File: src/rtl/rca_seq_ctrl_if.sv
// Operand/result handshake bundle for rca_seq_ctrl. Port ovf exists only when
// RCA_SEQ_OVF_EN is defined. Modport slave is the controller; master is the requester/consumer.
interface rca_seq_ctrl_if #(
    parameter int NBYTES = 4
);
    localparam int W = 8 * NBYTES;

    logic         in_valid;
    logic         in_ready;
    logic [W-1:0] a;
    logic [W-1:0] b;
    logic         cin;
    logic         out_valid;
    logic         out_ready;
    logic [W-1:0] sum;
    logic         cout;
    logic         busy;
`ifdef RCA_SEQ_OVF_EN
    logic         ovf;

    modport slave (
        input  in_valid, a, b, cin, out_ready,
        output in_ready, out_valid, sum, cout, busy, ovf
    );
    modport master (
        output in_valid, a, b, cin, out_ready,
        input  in_ready, out_valid, sum, cout, busy, ovf
    );
`else
    modport slave (
        input  in_valid, a, b, cin, out_ready,
        output in_ready, out_valid, sum, cout, busy
    );
    modport master (
        output in_valid, a, b, cin, out_ready,
        input  in_ready, out_valid, sum, cout, busy
    );
`endif
endinterface

File: src/rtl/rca_seq_ctrl.sv
// Byte-serial wide adder: one 8-bit slice reused LSB-first with a registered carry.
// Optional signed-overflow flag (port ovf) is built when RCA_SEQ_OVF_EN is defined.
module rca_seq_ctrl #(
    parameter int NBYTES = 4
) (
    input  logic             clk,
    input  logic             rst_n,
    rca_seq_ctrl_if.slave    bus,
    output logic [1:0]       state_dbg
);
    localparam int IDX_W = (NBYTES > 1) ? $clog2(NBYTES) : 1;
    localparam logic [IDX_W-1:0] LAST_IDX = IDX_W'(NBYTES - 1);

    typedef enum logic [1:0] {
        IDLE = 2'd0,
        RUN  = 2'd1,
        DONE = 2'd2
    } state_t;

    state_t state, next_state;

    logic [NBYTES-1:0][7:0] a_reg;
    logic [NBYTES-1:0][7:0] b_reg;
    logic [NBYTES-1:0][7:0] sum_reg;
    logic                   carry_reg;
    logic                   cout_reg;
    logic [IDX_W-1:0]       idx;

    logic [7:0] x1;
    logic [7:0] x2;
    logic [8:0] slice;
    logic       in_fire;
    logic       last_byte;

    // Handshakes: a transfer happens on a rising edge where valid && ready are both 1;
    // the source holds valid and its payload stable until that edge, ready never depends on valid.
    assign in_fire   = bus.in_valid && (state == IDLE);
    assign last_byte = (idx == LAST_IDX);

    assign x1    = a_reg[idx];
    assign x2    = b_reg[idx];
    assign slice = {1'b0, x1} + {1'b0, x2} + {8'd0, carry_reg};

    always_ff @(posedge clk or negedge rst_n) begin
        if (!rst_n) begin
            state <= IDLE;
        end else begin
            state <= next_state;
        end
    end

    always_comb begin
        next_state    = state;
        bus.in_ready  = 1'b0;
        bus.out_valid = 1'b0;
        bus.busy      = 1'b0;
        case (state)
            IDLE: begin
                bus.in_ready = 1'b1;
                if (bus.in_valid) begin
                    next_state = RUN;
                end
            end
            RUN: begin
                bus.busy = 1'b1;
                if (last_byte) begin
                    next_state = DONE;
                end
            end
            DONE: begin
                bus.busy      = 1'b1;
                bus.out_valid = 1'b1;
                if (bus.out_ready) begin
                    next_state = IDLE;
                end
            end
            default: begin
                next_state = IDLE;
            end
        endcase
    end

    always_ff @(posedge clk or negedge rst_n) begin
        if (!rst_n) begin
            a_reg     <= '0;
            b_reg     <= '0;
            sum_reg   <= '0;
            carry_reg <= 1'b0;
            cout_reg  <= 1'b0;
            idx       <= '0;
        end else if (in_fire) begin
            a_reg     <= bus.a;
            b_reg     <= bus.b;
            carry_reg <= bus.cin;
            sum_reg   <= '0;
            idx       <= '0;
        end else if (state == RUN) begin
            sum_reg[idx] <= slice[7:0];
            carry_reg    <= slice[8];
            if (last_byte) begin
                cout_reg <= slice[8];
            end else begin
                idx <= idx + 1'b1;
            end
        end
    end

`ifdef RCA_SEQ_OVF_EN
    logic ovf_reg;

    // On the last byte x1/x2 are the operand top bytes, so this is the full-width signed overflow.
    always_ff @(posedge clk or negedge rst_n) begin
        if (!rst_n) begin
            ovf_reg <= 1'b0;
        end else if ((state == RUN) && last_byte) begin
            ovf_reg <= (x1[7] == x2[7]) && (slice[7] != x1[7]);
        end
    end

    assign bus.ovf = ovf_reg;
`endif

    assign bus.sum   = sum_reg;
    assign bus.cout  = cout_reg;
    assign state_dbg = state;

endmodule

File: src/flat_wrapper.sv
// flat-port wrapper written by rule: the top's interface ports become plain ports
module rca_seq_ctrl_flat 
#(
    parameter int NBYTES = 4
)
  (clk, rst_n, state_dbg, bus_in_valid, bus_a, bus_b, bus_cin, bus_out_ready, bus_in_ready, bus_out_valid, bus_sum, bus_cout, bus_busy);
  rca_seq_ctrl_if #(.NBYTES(NBYTES)) bus_i ();
  input  logic clk;
  input  logic rst_n;
  output logic [1:0] state_dbg;
  input wire logic [$bits(bus_i.in_valid)-1:0] bus_in_valid;
  input wire logic [$bits(bus_i.a)-1:0] bus_a;
  input wire logic [$bits(bus_i.b)-1:0] bus_b;
  input wire logic [$bits(bus_i.cin)-1:0] bus_cin;
  input wire logic [$bits(bus_i.out_ready)-1:0] bus_out_ready;
  output wire logic [$bits(bus_i.in_ready)-1:0] bus_in_ready;
  output wire logic [$bits(bus_i.out_valid)-1:0] bus_out_valid;
  output wire logic [$bits(bus_i.sum)-1:0] bus_sum;
  output wire logic [$bits(bus_i.cout)-1:0] bus_cout;
  output wire logic [$bits(bus_i.busy)-1:0] bus_busy;
  assign bus_i.in_valid = bus_in_valid;
  assign bus_i.a = bus_a;
  assign bus_i.b = bus_b;
  assign bus_i.cin = bus_cin;
  assign bus_i.out_ready = bus_out_ready;
  assign bus_in_ready = bus_i.in_ready;
  assign bus_out_valid = bus_i.out_valid;
  assign bus_sum = bus_i.sum;
  assign bus_cout = bus_i.cout;
  assign bus_busy = bus_i.busy;
  rca_seq_ctrl #(.NBYTES(NBYTES)) u_core (.clk(clk), .rst_n(rst_n), .bus(bus_i), .state_dbg(state_dbg));
endmodule
File: config.mk
export PLATFORM = asap7
export DESIGN_NAME = rca_seq_ctrl_flat
export DESIGN_NICKNAME = d
export VERILOG_FILES = /design/src/rtl/rca_seq_ctrl_if.sv /design/src/rtl/rca_seq_ctrl.sv /design/src/flat_wrapper.sv
export SDC_FILE = /design/constraint.sdc
export NUM_CORES = 1
export LEC_CHECK = 0
export BUFFER_PORTS_ARGS = -buffer_cell BUFx2_ASAP7_75t_R
export CORE_MARGIN = 1
export CORE_UTILIZATION = 63
export CORNER = TC
export CTS_BUF_LIST = BUFx8_ASAP7_75t_R
export DETAILED_ROUTE_END_ITERATION = 8
export PLACE_DENSITY = 0.89
export RECOVER_POWER = 50
export SLEW_MARGIN = 20
export SYNTH_ARGS = -nofsm -noshare
export SYNTH_HDL_FRONTEND = slang
export SYNTH_SLANG_ARGS = --single-unit
File: constraint.sdc
# times in ps, capacitances in fF
create_clock -name clk -period 990 [get_ports clk]
set_input_delay 148.5 -clock clk [delete_from_list [all_inputs] [get_ports clk]]
set_output_delay 148.5 -clock clk [all_outputs]
set_load 1 [all_outputs]
==> summary.md, run 1 <==
| Metric | Value |
|---|---|
| Most used routing layer | `M2` |
| M4 Usage GRT | `0.03232` |
| Most used cell, CP | `AO21x1` |
| Routing usage on M2 | `0.2550` |
| Req. time, crit path | `1027 ps` |
| Slew @ Worst Pin | `246.4 ps` |
| Die height | `13.12 um` |
| Critical path class | `flip-flop to flip-flop` |
| Fin. Hold Viols | `0` |
| N_diodes | `0` |
| # clock sinks | `102` |
| M3 usage | `0.2236` |
| Status | `completed` |
| Synth Cell Area | `77.86 um^2` |
| Rows | `40` |
| Clk pwr share | `0.102` |
| Hold WS | `70.47 ps` |
| Post-synthesis register bit count | `102` |
| Die span in x | `13.12 um` |
| Worst R2R Setup Slack | `464 ps` |
| Die area | `172.0 um^2` |
| Multi-input gate area | `33.27 um^2` |
| Sequential share of the synthesized area | `0.4966` |
| Logic pwr share | `0.607` |
| Post-CTS Resized | `0` |
| FMAX | `1.900 GHz` |
| RePlAce Congestion | `0.5980` |
| Area Growth Syn to Fin | `18.91%` |
| Combinational family with the most area after synthesis | `compound AO/OA/AOI/OAI gates` |
| First-pass GRT wire length | `2531 um` |
| Total Wirelength | `1563 um` |
| CP max stage delay | `70 ps` |
| Total Routing Usage GR | `0.1121` |
| Max IR drop VDD | `4.722 mV` |
| CTS tree | `done` |
| Placed inst area | `89.89 um^2` |
| Clk_skew | `3.694 ps` |
| Sequential power share | `0.291` |
| Internal power | `0.4843 mW` |
| Longest Clk Path Bufs | `2` |
| Most frequent cells in the layout | `BUFx2, DFFASRHQNx1, TIEHIx1` |
| Worst-Skew Late Latency | `56 ps` |
| DR vias | `5479` |
| Routed wire length per instance | `1.918 um` |
| Root Buffer Master | `BUFx8` |
| Setup total negative slack | `0 ps` |
| Total gr overflow | `0` |
| CP Data Arrival Time | `564 ps` |
| Switching share of power | `0.4045` |
| Type of origin of the critical path | `flip-flop` |
| Syn_area_per_cell | `0.1444 um^2` |
| Vias in the first global route | `5160` |
| Sw Pwr | `0.3290 mW` |
| Simple-Gate Fraction of Synth Area | `0.1723` |
| Initial Util | `0.6512` |
| Slew Viols, Final | `0` |
| Post-DRT Antenna Nets | `0` |
| Post-Synthesis Cells | `539` |
| PortBufs | `106` |
| Setup violators final | `0` |
| CTS Hold Bufs | `0` |
| DR DRC count | `0` |
| Max cap viols | `0` |
| Pwr Density | `8785 mW/mm^2` |
| Detailed Place HPWL | `1132 um` |
| Final min period | `526.3 ps` |
| CTS buffer count | `9` |
| Xor and xnor area share after synthesis | `0.02509` |
| Area share of fa/ha/maj cells after synthesis | `0.01030` |
| CP Cell Sequence | `BUFx3, INVx2, AO21x1, OA21x2, FAx1, FAx1, INVx1, AO21x1, OAI21x1, AO21x1, XOR2x2, OA21x2` |
| Register Area | `38.67 um^2` |
| Worst hold path type | `flip-flop to flip-flop` |
| Final period util | `0.5316` |
| Share of cells above drive strength 1 | `0.3279` |
| Vias per cell | `6.723` |
| Yosys warns | `1` |
| Drt first pass iters | `4` |
| Synth cell types | `33` |
| Commonest non-fill, non-tap cell in the layout | `BUFx2` |
| Postcts setup bufs | `0` |
| Worst-path clk slew | `18 ps` |
| IO Count | `107` |
| Compound-cell area share of the yosys netlist | `0.2197` |
| RSZ-0062 raised after global routing | `false` |
| Number of nets in the layout | `802` |
| Crit Path Max Fanout | `56` |
| Worst slew margin | `0.2301` |
| H-tree depth | `3` |
| Post-route cell area | `92.58 um^2` |
| Largest net degree at the start of global routing | `117` |
| Total leakage power | `59.66 nW` |
| Initial drt markers | `147` |
| Slowest cell on crit path | `INVx2` |
| Placeable Area | `119.6 um^2` |
| Fillers | `595` |
| Fin util | `0.7744` |
| Critical Path Sink Type | `flip-flop` |
==> layer usage <==
metal / wire length, um / vias up / part of all wire
M7: 0 / - / 0
M1: - / 2033 / -
M4: 171 / 66 / 0.11
M5: 66 / 0 / 0.042
M2: 533 / 2954 / 0.34
M3: 791 / 426 / 0.51
M6: 0 / 0 / 0
==> Yosys cell counts <==
cell	number	area, um^2
AO21x2	5	0.5103
NOR2x1	47	4.112
OA21x2	20	2.041
BUFx2	23	1.677
OA211x2	26	3.033
INVx1	66	2.887
DFFASRHQNx1	102	38.67
AND3x1	19	1.662
AO221x1	1	0.1458
XNOR2x1	2	0.3499
XOR2x2	5	0.8019
OAI21x1	13	1.516
AOI22x1	1	0.1458
XNOR2x2	5	0.8019
OA22x2	2	0.2916
BUFx3	2	0.1750
OR3x1	6	0.5249
MAJx2	3	0.3937
BUFx12f	2	0.5249
AO21x1	95	8.311
BUFx4f	3	0.3499
FAx1	2	0.4082
TIEHIx1	1	0.04374
NAND2x1	31	2.712
INVx2	2	0.1166
OR2x2	14	1.225
OR4x1	2	0.2041
BUFx6f	1	0.1458
AO211x2	4	0.9331
AND4x1	1	0.1021
NOR3x1	1	0.1604
AND2x2	31	2.712
AOI211x1	1	0.1750
==> power by group through the flow <==
stage                     Clock [mW]  Sequential, mW  Combinational [mW]
after global routing          0.0868           0.239               0.516
final                         0.0829           0.237               0.494
after floorplan                    0           0.230               0.430
after CTS                     0.0831           0.236               0.489
after global placement             0           0.238               0.479
after detailed placement           0           0.239               0.487
==> worst max-delay path, delay by kind of cell (launching register included) <==
| kind | cells | cell delay [ps] |
|---|---|---|
| buf+inv | 3 | 157 |
| xor+xnor | 1 | 41 |
| compound gates | 6 | 158 |
| flops | 1 | 55 |
| fa+ha+maj | 2 | 73 |
==> cell families after synthesis <==
group                      count (synthesis)
other                                      1
DFF                                      102
AOI/OAI and AO/OA                        168
adders and majority gates                  5
xor gates and xnor gates                  12
and+or+nand+nor                          152
buffers and inverters                     99
==> final cells by class <==
type                       count  share of cell area
tap                           80             0.02520
tie                          102             0.04819
clock inverter                 2           0.0009449
inverter                      68             0.03244
clock buffer                  13             0.02457
sequential                   102              0.4176
timing repair buffer         111             0.09165
multi-input combinational    337              0.3594
==> per-stage QoR <==
stage / power, mW / worst slack [ps] / cells
final: 0.8133 / 463.7 / 815
after CTS: 0.8081 / 479.5 / 814
after global placement: 0.7172 / 494.3 / 799
after global routing: 0.8426 / 455.5 / 815
after floorplan: 0.6593 / 540.2 / 640
after detailed placement: 0.7255 / 483.8 / 799
==> final timing paths <==
path | from | end | cells after the start
max | u_core.idx[0]$_DFFE_PN0P_ | u_core.bus.sum[6]$_DFFE_PN0P_ | 12
min | u_core.b_reg[27]$_DFFE_PN0P_ | u_core.b_reg[27]$_DFFE_PN0P_ | 2
max reg2reg | u_core.idx[0]$_DFFE_PN0P_ | u_core.bus.sum[6]$_DFFE_PN0P_ | 12
min reg2reg | u_core.b_reg[27]$_DFFE_PN0P_ | u_core.b_reg[27]$_DFFE_PN0P_ | 2
max in group asynchronous | rst_n | u_core.bus.sum[3]$_DFFE_PN0P_ | 2
min in group asynchronous | rst_n | u_core.a_reg[21]$_DFFE_PN0P_ | 1
Note: power is estimated with default switching activity, not from simulation.
==> inputs of run 2 (changes only) <==
--- a/config.mk
+++ b/config.mk
@@ -5,13 +5,14 @@
 export SDC_FILE = /design/constraint.sdc
 export NUM_CORES = 1
 export LEC_CHECK = 0
+export ABC_AREA = 1
 export BUFFER_PORTS_ARGS = -buffer_cell BUFx2_ASAP7_75t_R
 export CORE_MARGIN = 1
-export CORE_UTILIZATION = 63
+export CORE_UTILIZATION = 58
 export CORNER = TC
 export CTS_BUF_LIST = BUFx8_ASAP7_75t_R
 export DETAILED_ROUTE_END_ITERATION = 8
-export PLACE_DENSITY = 0.89
+export PLACE_DENSITY = 0.83
 export RECOVER_POWER = 50
 export SLEW_MARGIN = 20
 export SYNTH_ARGS = -nofsm -noshare
==> constraint.sdc (replaced) <==
# times in ps, capacitances in fF
create_clock -name clk -period 516 [get_ports clk]
set_input_delay 77.4 -clock clk [delete_from_list [all_inputs] [get_ports clk]]
set_output_delay 77.4 -clock clk [all_outputs]
set_load 1 [all_outputs]
==> run 2 against run 1 <==
Compared with the run above: the run now ends with slew limit unresolved; synthesized cell count is 1.9% higher; sequential power grew 87%; critical endpoint is now u_core.bus.sum[20]$_DFFE_PN0P_; combinational power increased by 85%; wire length down 3.9%; worst hold slack got worse by 30 ps; sequential share of layout area down 0.93 points; total power rose by 87%; via count down 2.1%; utilization shrank 7.5 points; critical path depth down 2.
==> summary.md, run 2 <==
| Metric | Value |
|---|---|
| Yosys warns | `1` |
| Largest area contributor in the netlist | `DFFASRHQNx1` |
| Share of cells above drive strength 1 | `0.2258` |
| Hold WS | `40.68 ps` |
| Most numerous cell in the Yosys netlist | `NOR2x1` |
| Combinational family with the most area after synthesis | `simple AND/OR/NAND/NOR gates` |
| Die span in x | `13.70 um` |
| Postcts setup bufs | `0` |
| Synth Cell Area | `79.40 um^2` |
| Critical Path Sink Type | `flip-flop` |
| Pwr Density | `16060 mW/mm^2` |
| Setup total negative slack | `0 ps` |
| Worst hold path type | `input port to flip-flop` |
| Placed inst area | `92.32 um^2` |
| Compound-cell area share of the yosys netlist | `0.1998` |
| Fin. Hold Viols | `0` |
| FMAX | `2.285 GHz` |
| Area share of fa/ha/maj cells after synthesis | `0.005141` |
| Synth cell types | `32` |
| Initial drt markers | `140` |
| Crit Path Max Fanout | `19` |
| Synth top area cells | `DFFASRHQNx1, NOR2x1, AO21x1, OAI21x1, NAND2x1` |
| Drt first pass iters | `3` |
| PortBufs | `106` |
| Commonest cells in the netlist | `NOR2x1, DFFASRHQNx1, AO21x1` |
| CP Data Arrival Time | `472 ps` |
| Simple-Gate Fraction of Synth Area | `0.2139` |
| DR vias | `5363` |
| CP max stage delay | `73 ps` |
| CP Cell Sequence | `BUFx3, INVx4, OR3x1, OA211x2, FAx1, FAx1, AO21x1, AOI21x1, XNOR2x2, OAI22x1` |
| DR DRC count | `0` |
| Post-route cell area | `94.70 um^2` |
| Die area | `187.7 um^2` |
| M4 WL | `148 um` |
| Vias in the first global route | `5027` |
| Total leakage power | `57.93 nW` |
| Status | `finished with violations` |
| Place WS | `80.68 ps` |
| CTS Hold Bufs | `0` |
| RSZ-0062 raised after global routing | `false` |
| Final min period | `437.7 ps` |
| Max cap viols | `0` |
| Final setup margin | `78.27 ps` |
| Vias per cell | `6.392` |
| Slowest cell on crit path | `DFFASRHQNx1` |
| Placeable Area | `135.4 um^2` |
| Total Routing Usage GR | `0.1007` |
| Longest Clk Path Bufs | `2` |
| Initial Util | `0.5864` |
| Total gr overflow | `0` |
| Most used cell, CP | `FAx1` |
| Clk_skew | `3.347 ps` |
| Total Wirelength | `1502 um` |
| Main synth FF type | `DFFASRHQNx1` |
| Rows | `43` |
| Root Buffer Master | `BUFx8` |
| CTS tree | `done` |
| Failing checks | `slew limit` |
| Post-Synthesis Cells | `549` |
| Slew @ Worst Pin | `459.9 ps` |
| Synth top area share | `0.4870` |
| Xor and xnor area share after synthesis | `0.02461` |
| Wire length on M2 | `554 um` |
| Asr flop ratio synth | `1.000` |
| Routed wire length per instance | `1.790 um` |
| Area Growth Syn to Fin | `19.26%` |
| H-tree depth | `3` |
| Syn_area_per_cell | `0.1446 um^2` |
| Slew Viols, Final | `103` |
| Die height | `13.70 um` |
| First-pass GRT wire length | `2449 um` |
| IO Count | `107` |
| N_diodes | `0` |
| CTS buffer count | `9` |
| Worst-path clk slew | `18 ps` |
| Detailed Place HPWL | `1149 um` |
| Worst slew margin | `-0.4373` |
| Commonest non-fill, non-tap cell in the layout | `NOR2x1` |
| Type of origin of the critical path | `flip-flop` |
| Setup violators final | `0` |
| RePlAce Congestion | `0.5609` |
| Req. time, crit path | `551 ps` |
| Final period util | `0.8483` |
| Sequential share of the synthesized area | `0.4870` |
| Post-CTS Resized | `0` |
| Post-DRT Antenna Nets | `0` |
| Worst-Skew Late Latency | `56 ps` |
| Largest net degree at the start of global routing | `103` |
| Wire length on M3 | `738 um` |
| Post-synthesis register bit count | `102` |
| Most frequent cells in the layout | `NOR2x1, BUFx2, DFFASRHQNx1, TIEHIx1, AO21x1` |
| Number of nets in the layout | `819` |
| # clock sinks | `102` |
| Critical path class | `flip-flop to flip-flop` |
| Max IR drop VDD | `5.634 mV` |
==> run 2: changes by cell type in the layout (fill, tap and decap cells not counted), sizes merged, moves of 8 or more <==
cell,before,now
NOR2,47,131
OR2,14,2
AND2,31,7
AO21,100,70
AND3,19,1
OA21,20,6
NAND2,31,41
AOI21,0,8
AO32,0,12
OA211,26,2
OAI21,13,43
==> run 2: cell families after synthesis <==
| logic type | Yosys count |
|---|---|
| xor gates and xnor gates | 12 |
| AOI/OAI and AO/OA | 152 |
| adders and majority gates | 2 |
| DFF | 102 |
| buffers and inverters | 92 |
| other | 1 |
| and+or+nand+nor | 188 |
==> run 2: worst max-delay path, delay by kind of cell, from the launching register on <==
family / cells / cell delay, ps
compound gates: 4 / 102
fa+ha+maj: 2 / 83
flops: 1 / 73
buf+inv: 2 / 72
xor+xnor: 1 / 45
simple gates: 1 / 36
==> run 2: metrics by stage <==
| step | cells | power (mW) | util |
|---|---|---|---|
| after detailed placement | 823 | 1.359 | 0.6817 |
| final | 839 | 1.521 | 0.6993 |
| after global placement | 823 | 1.344 | 0.6817 |
| after floorplan | 650 | 1.250 | - |
| after global routing | 839 | 1.578 | 0.6993 |
| after CTS | 839 | 1.520 | 0.6999 |
==> run 2: layer usage <==
layer  vias to the layer above  track usage  part of all wire
M7                           -            0                 0
M6                           0            0                 0
M5                           0      0.03889             0.041
M4                          62      0.03080             0.099
M3                         373       0.1915              0.49
M2                        2886       0.2371              0.37
M1                        2042            -                 -
==> run 2: path summary, 6_finish.rpt <==
kind / depth (start not counted) / endpoint / startpoint / slack [ps]
worst max-delay path: 10 / u_core.bus.sum[20]$_DFFE_PN0P_ / u_core.idx[1]$_DFFE_PN0P_ / 78
worst min-delay path: 2 / u_core.a_reg[27]$_DFFE_PN0P_ / bus_a[27] / 41
worst max register to register: 10 / u_core.bus.sum[20]$_DFFE_PN0P_ / u_core.idx[1]$_DFFE_PN0P_ / 78
worst min register to register: 1 / u_core.bus.sum[28]$_DFFE_PN0P_ / u_core.bus.sum[28]$_DFFE_PN0P_ / 59
max in group asynchronous: 2 / u_core.b_reg[4]$_DFFE_PN0P_ / rst_n / 293
min in group asynchronous: 2 / u_core.state_dbg[1]$_DFFE_PN0P_ / rst_n / 134
==> run 2: where the power goes <==
part | internal [mW] | switching [mW] | leakage (nW)
clock network | 0.0869 | 0.0760 | 3.28
registers | 0.363 | 0.0805 | 16.9
logic | 0.369 | 0.546 | 37.8
==> run 2: area by class of cell <==
| class | instances | area, um^2 |
|---|---|---|
| Inverter | 65 | 2.916 |
| Fill cell | 714 | 40.72 |
| Clock buffer | 13 | 2.274 |
| Tie cell | 102 | 4.461 |
| Sequential cell | 102 | 38.67 |
| Clock inverter | 3 | 0.1895 |
| Timing Repair Buffer | 114 | 8.471 |
| Multi-Input combinational cell | 354 | 35.21 |
| Tap cell | 86 | 2.508 |
==> inputs of run 3 (changes only) <==
--- a/config.mk
+++ b/config.mk
@@ -8,11 +8,11 @@
 export ABC_AREA = 1
 export BUFFER_PORTS_ARGS = -buffer_cell BUFx2_ASAP7_75t_R
 export CORE_MARGIN = 1
-export CORE_UTILIZATION = 58
+export CORE_UTILIZATION = 53
 export CORNER = TC
 export CTS_BUF_LIST = BUFx8_ASAP7_75t_R
 export DETAILED_ROUTE_END_ITERATION = 8
-export PLACE_DENSITY = 0.83
+export PLACE_DENSITY = 0.8
 export RECOVER_POWER = 50
 export SLEW_MARGIN = 20
 export SYNTH_ARGS = -nofsm -noshare
==> constraint.sdc (replaced) <==
# times in ps, capacitances in fF
create_clock -name clk -period 360 [get_ports clk]
set_input_delay 54 -clock clk [delete_from_list [all_inputs] [get_ports clk]]
set_output_delay 54 -clock clk [all_outputs]
set_load 1 [all_outputs]
==> run 3 against run 2 <==
Compared with the run above: the flow finishes with violations (slew limit, setup timing); flip-flop and latch count did not move; count of clock-buffer cells in the layout is 2 lower; die area is 8.0% higher; critical endpoint is now u_core.bus.sum[14]$_DFFE_PN0P_; via count increased by 3.3%; final area grew 3.2%; largest cell class unchanged; clock skew rose by 1.0 ps; utilization decreased by 4.0 points; sequential power up 43%.
==> summary.md, run 3 (synthesized netlist as in run 2, its figures left out) <==
| Metric | Value |
|---|---|
| Initial Util | `0.5355` |
| Worst slew margin | `-0.4506` |
| Worst-path clk slew | `20 ps` |
| FMAX | `2.535 GHz` |
| Fin. Hold Viols | `0` |
| Critical path class | `flip-flop to flip-flop` |
| Area Growth Syn to Fin | `23.14%` |
| Req. time, crit path | `396 ps` |
| Longest Clk Path Bufs | `2` |
| Clk_skew | `4.351 ps` |
| Initial drt markers | `159` |
| Hold path depth | `2` |
| PortBufs | `106` |
| Max cap viols | `0` |
| Status | `finished with violations` |
| Slowest cell on crit path | `DFFASRHQNx1` |
| Final min period | `394.6 ps` |
| Rows | `45` |
| M3 usage | `0.1891` |
| N_diodes | `0` |
| Fillers | `746` |
| Total Routing Usage GR | `0.09690` |
| Critical Path Sink Type | `flip-flop` |
| Most used cell, CP | `OAI21x1` |
| M4 Usage GRT | `0.03015` |
| CP Data Arrival Time | `430 ps` |
| Root Buffer Master | `BUFx8` |
| Vias in the first global route | `5231` |
| Total Wirelength | `1514 um` |
| Total gr overflow | `0` |
| RePlAce Congestion | `0.5513` |
| Die span in x | `14.24 um` |
| Placeable Area | `148.3 um^2` |
| Detailed Place HPWL | `1167 um` |
| Drt first pass iters | `4` |
| Setup total negative slack | `-703.1 ps` |
| Final period util | `1.096` |
| Worst hold path type | `input port to flip-flop` |
| Vias per cell | `6.334` |
| Number of nets in the layout | `851` |
| Place WS | `-51.02 ps` |
| First-pass GRT wire length | `2470 um` |
| CTS tree | `done` |
| Crit Path Max Fanout | `28` |
| Multi-input gate area | `35.33 um^2` |
| Pwr Density | `23670 mW/mm^2` |
| CP Cell Sequence | `INVx4, BUFx4f, NOR2x1, OAI21x1, NAND2x2, FAx1, BUFx3, NOR3x1, OAI21x1, XOR2x2, OAI21x1` |
| H-tree depth | `3` |
| Die height | `14.24 um` |
| Slew @ Worst Pin | `464.2 ps` |
| Slew Viols, Final | `103` |
| Post-DRT Antenna Nets | `0` |
| # clock sinks | `102` |
| DR vias | `5542` |
| Routed wire length per instance | `1.730 um` |
| Routing usage on M2 | `0.2218` |
| Type of origin of the critical path | `flip-flop` |
| Final setup margin | `-34.55 ps` |
| Worst R2R Path Depth | `11` |
| CP max stage delay | `83 ps` |
| Register Area | `38.67 um^2` |
| CTS buffer count | `9` |
| Max IR drop VDD | `7.383 mV` |
| RSZ-0062 raised after global routing | `true` |
| Share of cells above drive strength 1 | `0.2637` |
| Setup violators final | `26` |
| Failing checks | `slew limit, setup timing` |
| Die area | `202.7 um^2` |
| Most used routing layer | `M2` |
| Worst-Skew Late Latency | `56 ps` |
| Commonest non-fill, non-tap cell in the layout | `NOR2x1` |
| IO Count | `107` |
| Most frequent cells in the layout | `NOR2x1, BUFx2, DFFASRHQNx1, TIEHIx1, AO21x1` |
| DR DRC count | `0` |
| Total leakage power | `62.05 nW` |
| Largest net degree at the start of global routing | `103` |
[run 3: changes by cell type in the layout (fill, tap and decap cells not counted), sizes merged]
cell,change
INV,+2
BUF,+30
[run 3: per-stage QoR]
stage	utilization	total power, mW	cell area [um^2]	cells	hold slack (ps)
after floorplan	-	1.800	83.98	650	32.84
after global placement	0.6404	2.054	94.96	854	59.15
after detailed placement	0.6404	2.079	94.96	854	58.62
after CTS	0.6582	2.314	97.60	873	15.15
after global routing	0.6594	2.411	97.77	875	13.82
final	0.6594	2.314	97.77	875	16.36
[run 3: layout make-up]
class	instances	share of cell area
flip-flops and latches	102	0.3955
multi-input cells	354	0.3613
repair buffers	146	0.1165
tie cells	102	0.04563
inverters	65	0.03057
well taps	90	0.02684
clock buffers	11	0.01968
clock inverters	5	0.004026
[run 3: worst paths after layout]
path / from / to / slack (ps)
max: u_core.idx[0]$_DFFE_PN0P_ / u_core.bus.sum[14]$_DFFE_PN0P_ / -35
min: bus_a[31] / u_core.a_reg[31]$_DFFE_PN0P_ / 16
max reg2reg: u_core.idx[0]$_DFFE_PN0P_ / u_core.bus.sum[14]$_DFFE_PN0P_ / -35
min reg2reg: u_core.bus.sum[12]$_DFFE_PN0P_ / u_core.bus.sum[12]$_DFFE_PN0P_ / 59
max in group asynchronous: rst_n / u_core.a_reg[5]$_DFFE_PN0P_ / 166
min in group asynchronous: rst_n / u_core.bus.cout$_DFFE_PN0P_ / 102
[run 3: layer usage]
metal  vias up  wire (um)  part of all wire
M1        2106          -                 -
M2        3019        538              0.36
M3         358        736              0.49
M4          59        177              0.12
M5           0         62             0.041
M6           0          0                 0
M7           -          0                 0
[run 3: where the power goes]
part           internal [mW]  switching (mW)  leakage, nW
Combinational          0.646           0.810         42.1
Clock                  0.110           0.115         3.06
Sequential             0.520           0.114         16.9
[run 3: worst max-delay path: cells and delay by family (launching register included)]
kind / cells / cell delay [ps]
and+or+nand+nor: 3 / 53
DFF: 1 / 83
AOI/OAI and AO/OA: 3 / 56
buffers and inverters: 3 / 92
adders and majority gates: 1 / 38
xor gates and xnor gates: 1 / 37
[run 3: repair_timing]
action	in CTS	in global routing
endpoints found under the setup margin	30	30
pin swaps	13	21
hold buffers	0	0
setup buffers	4	2
resized for setup	3	3
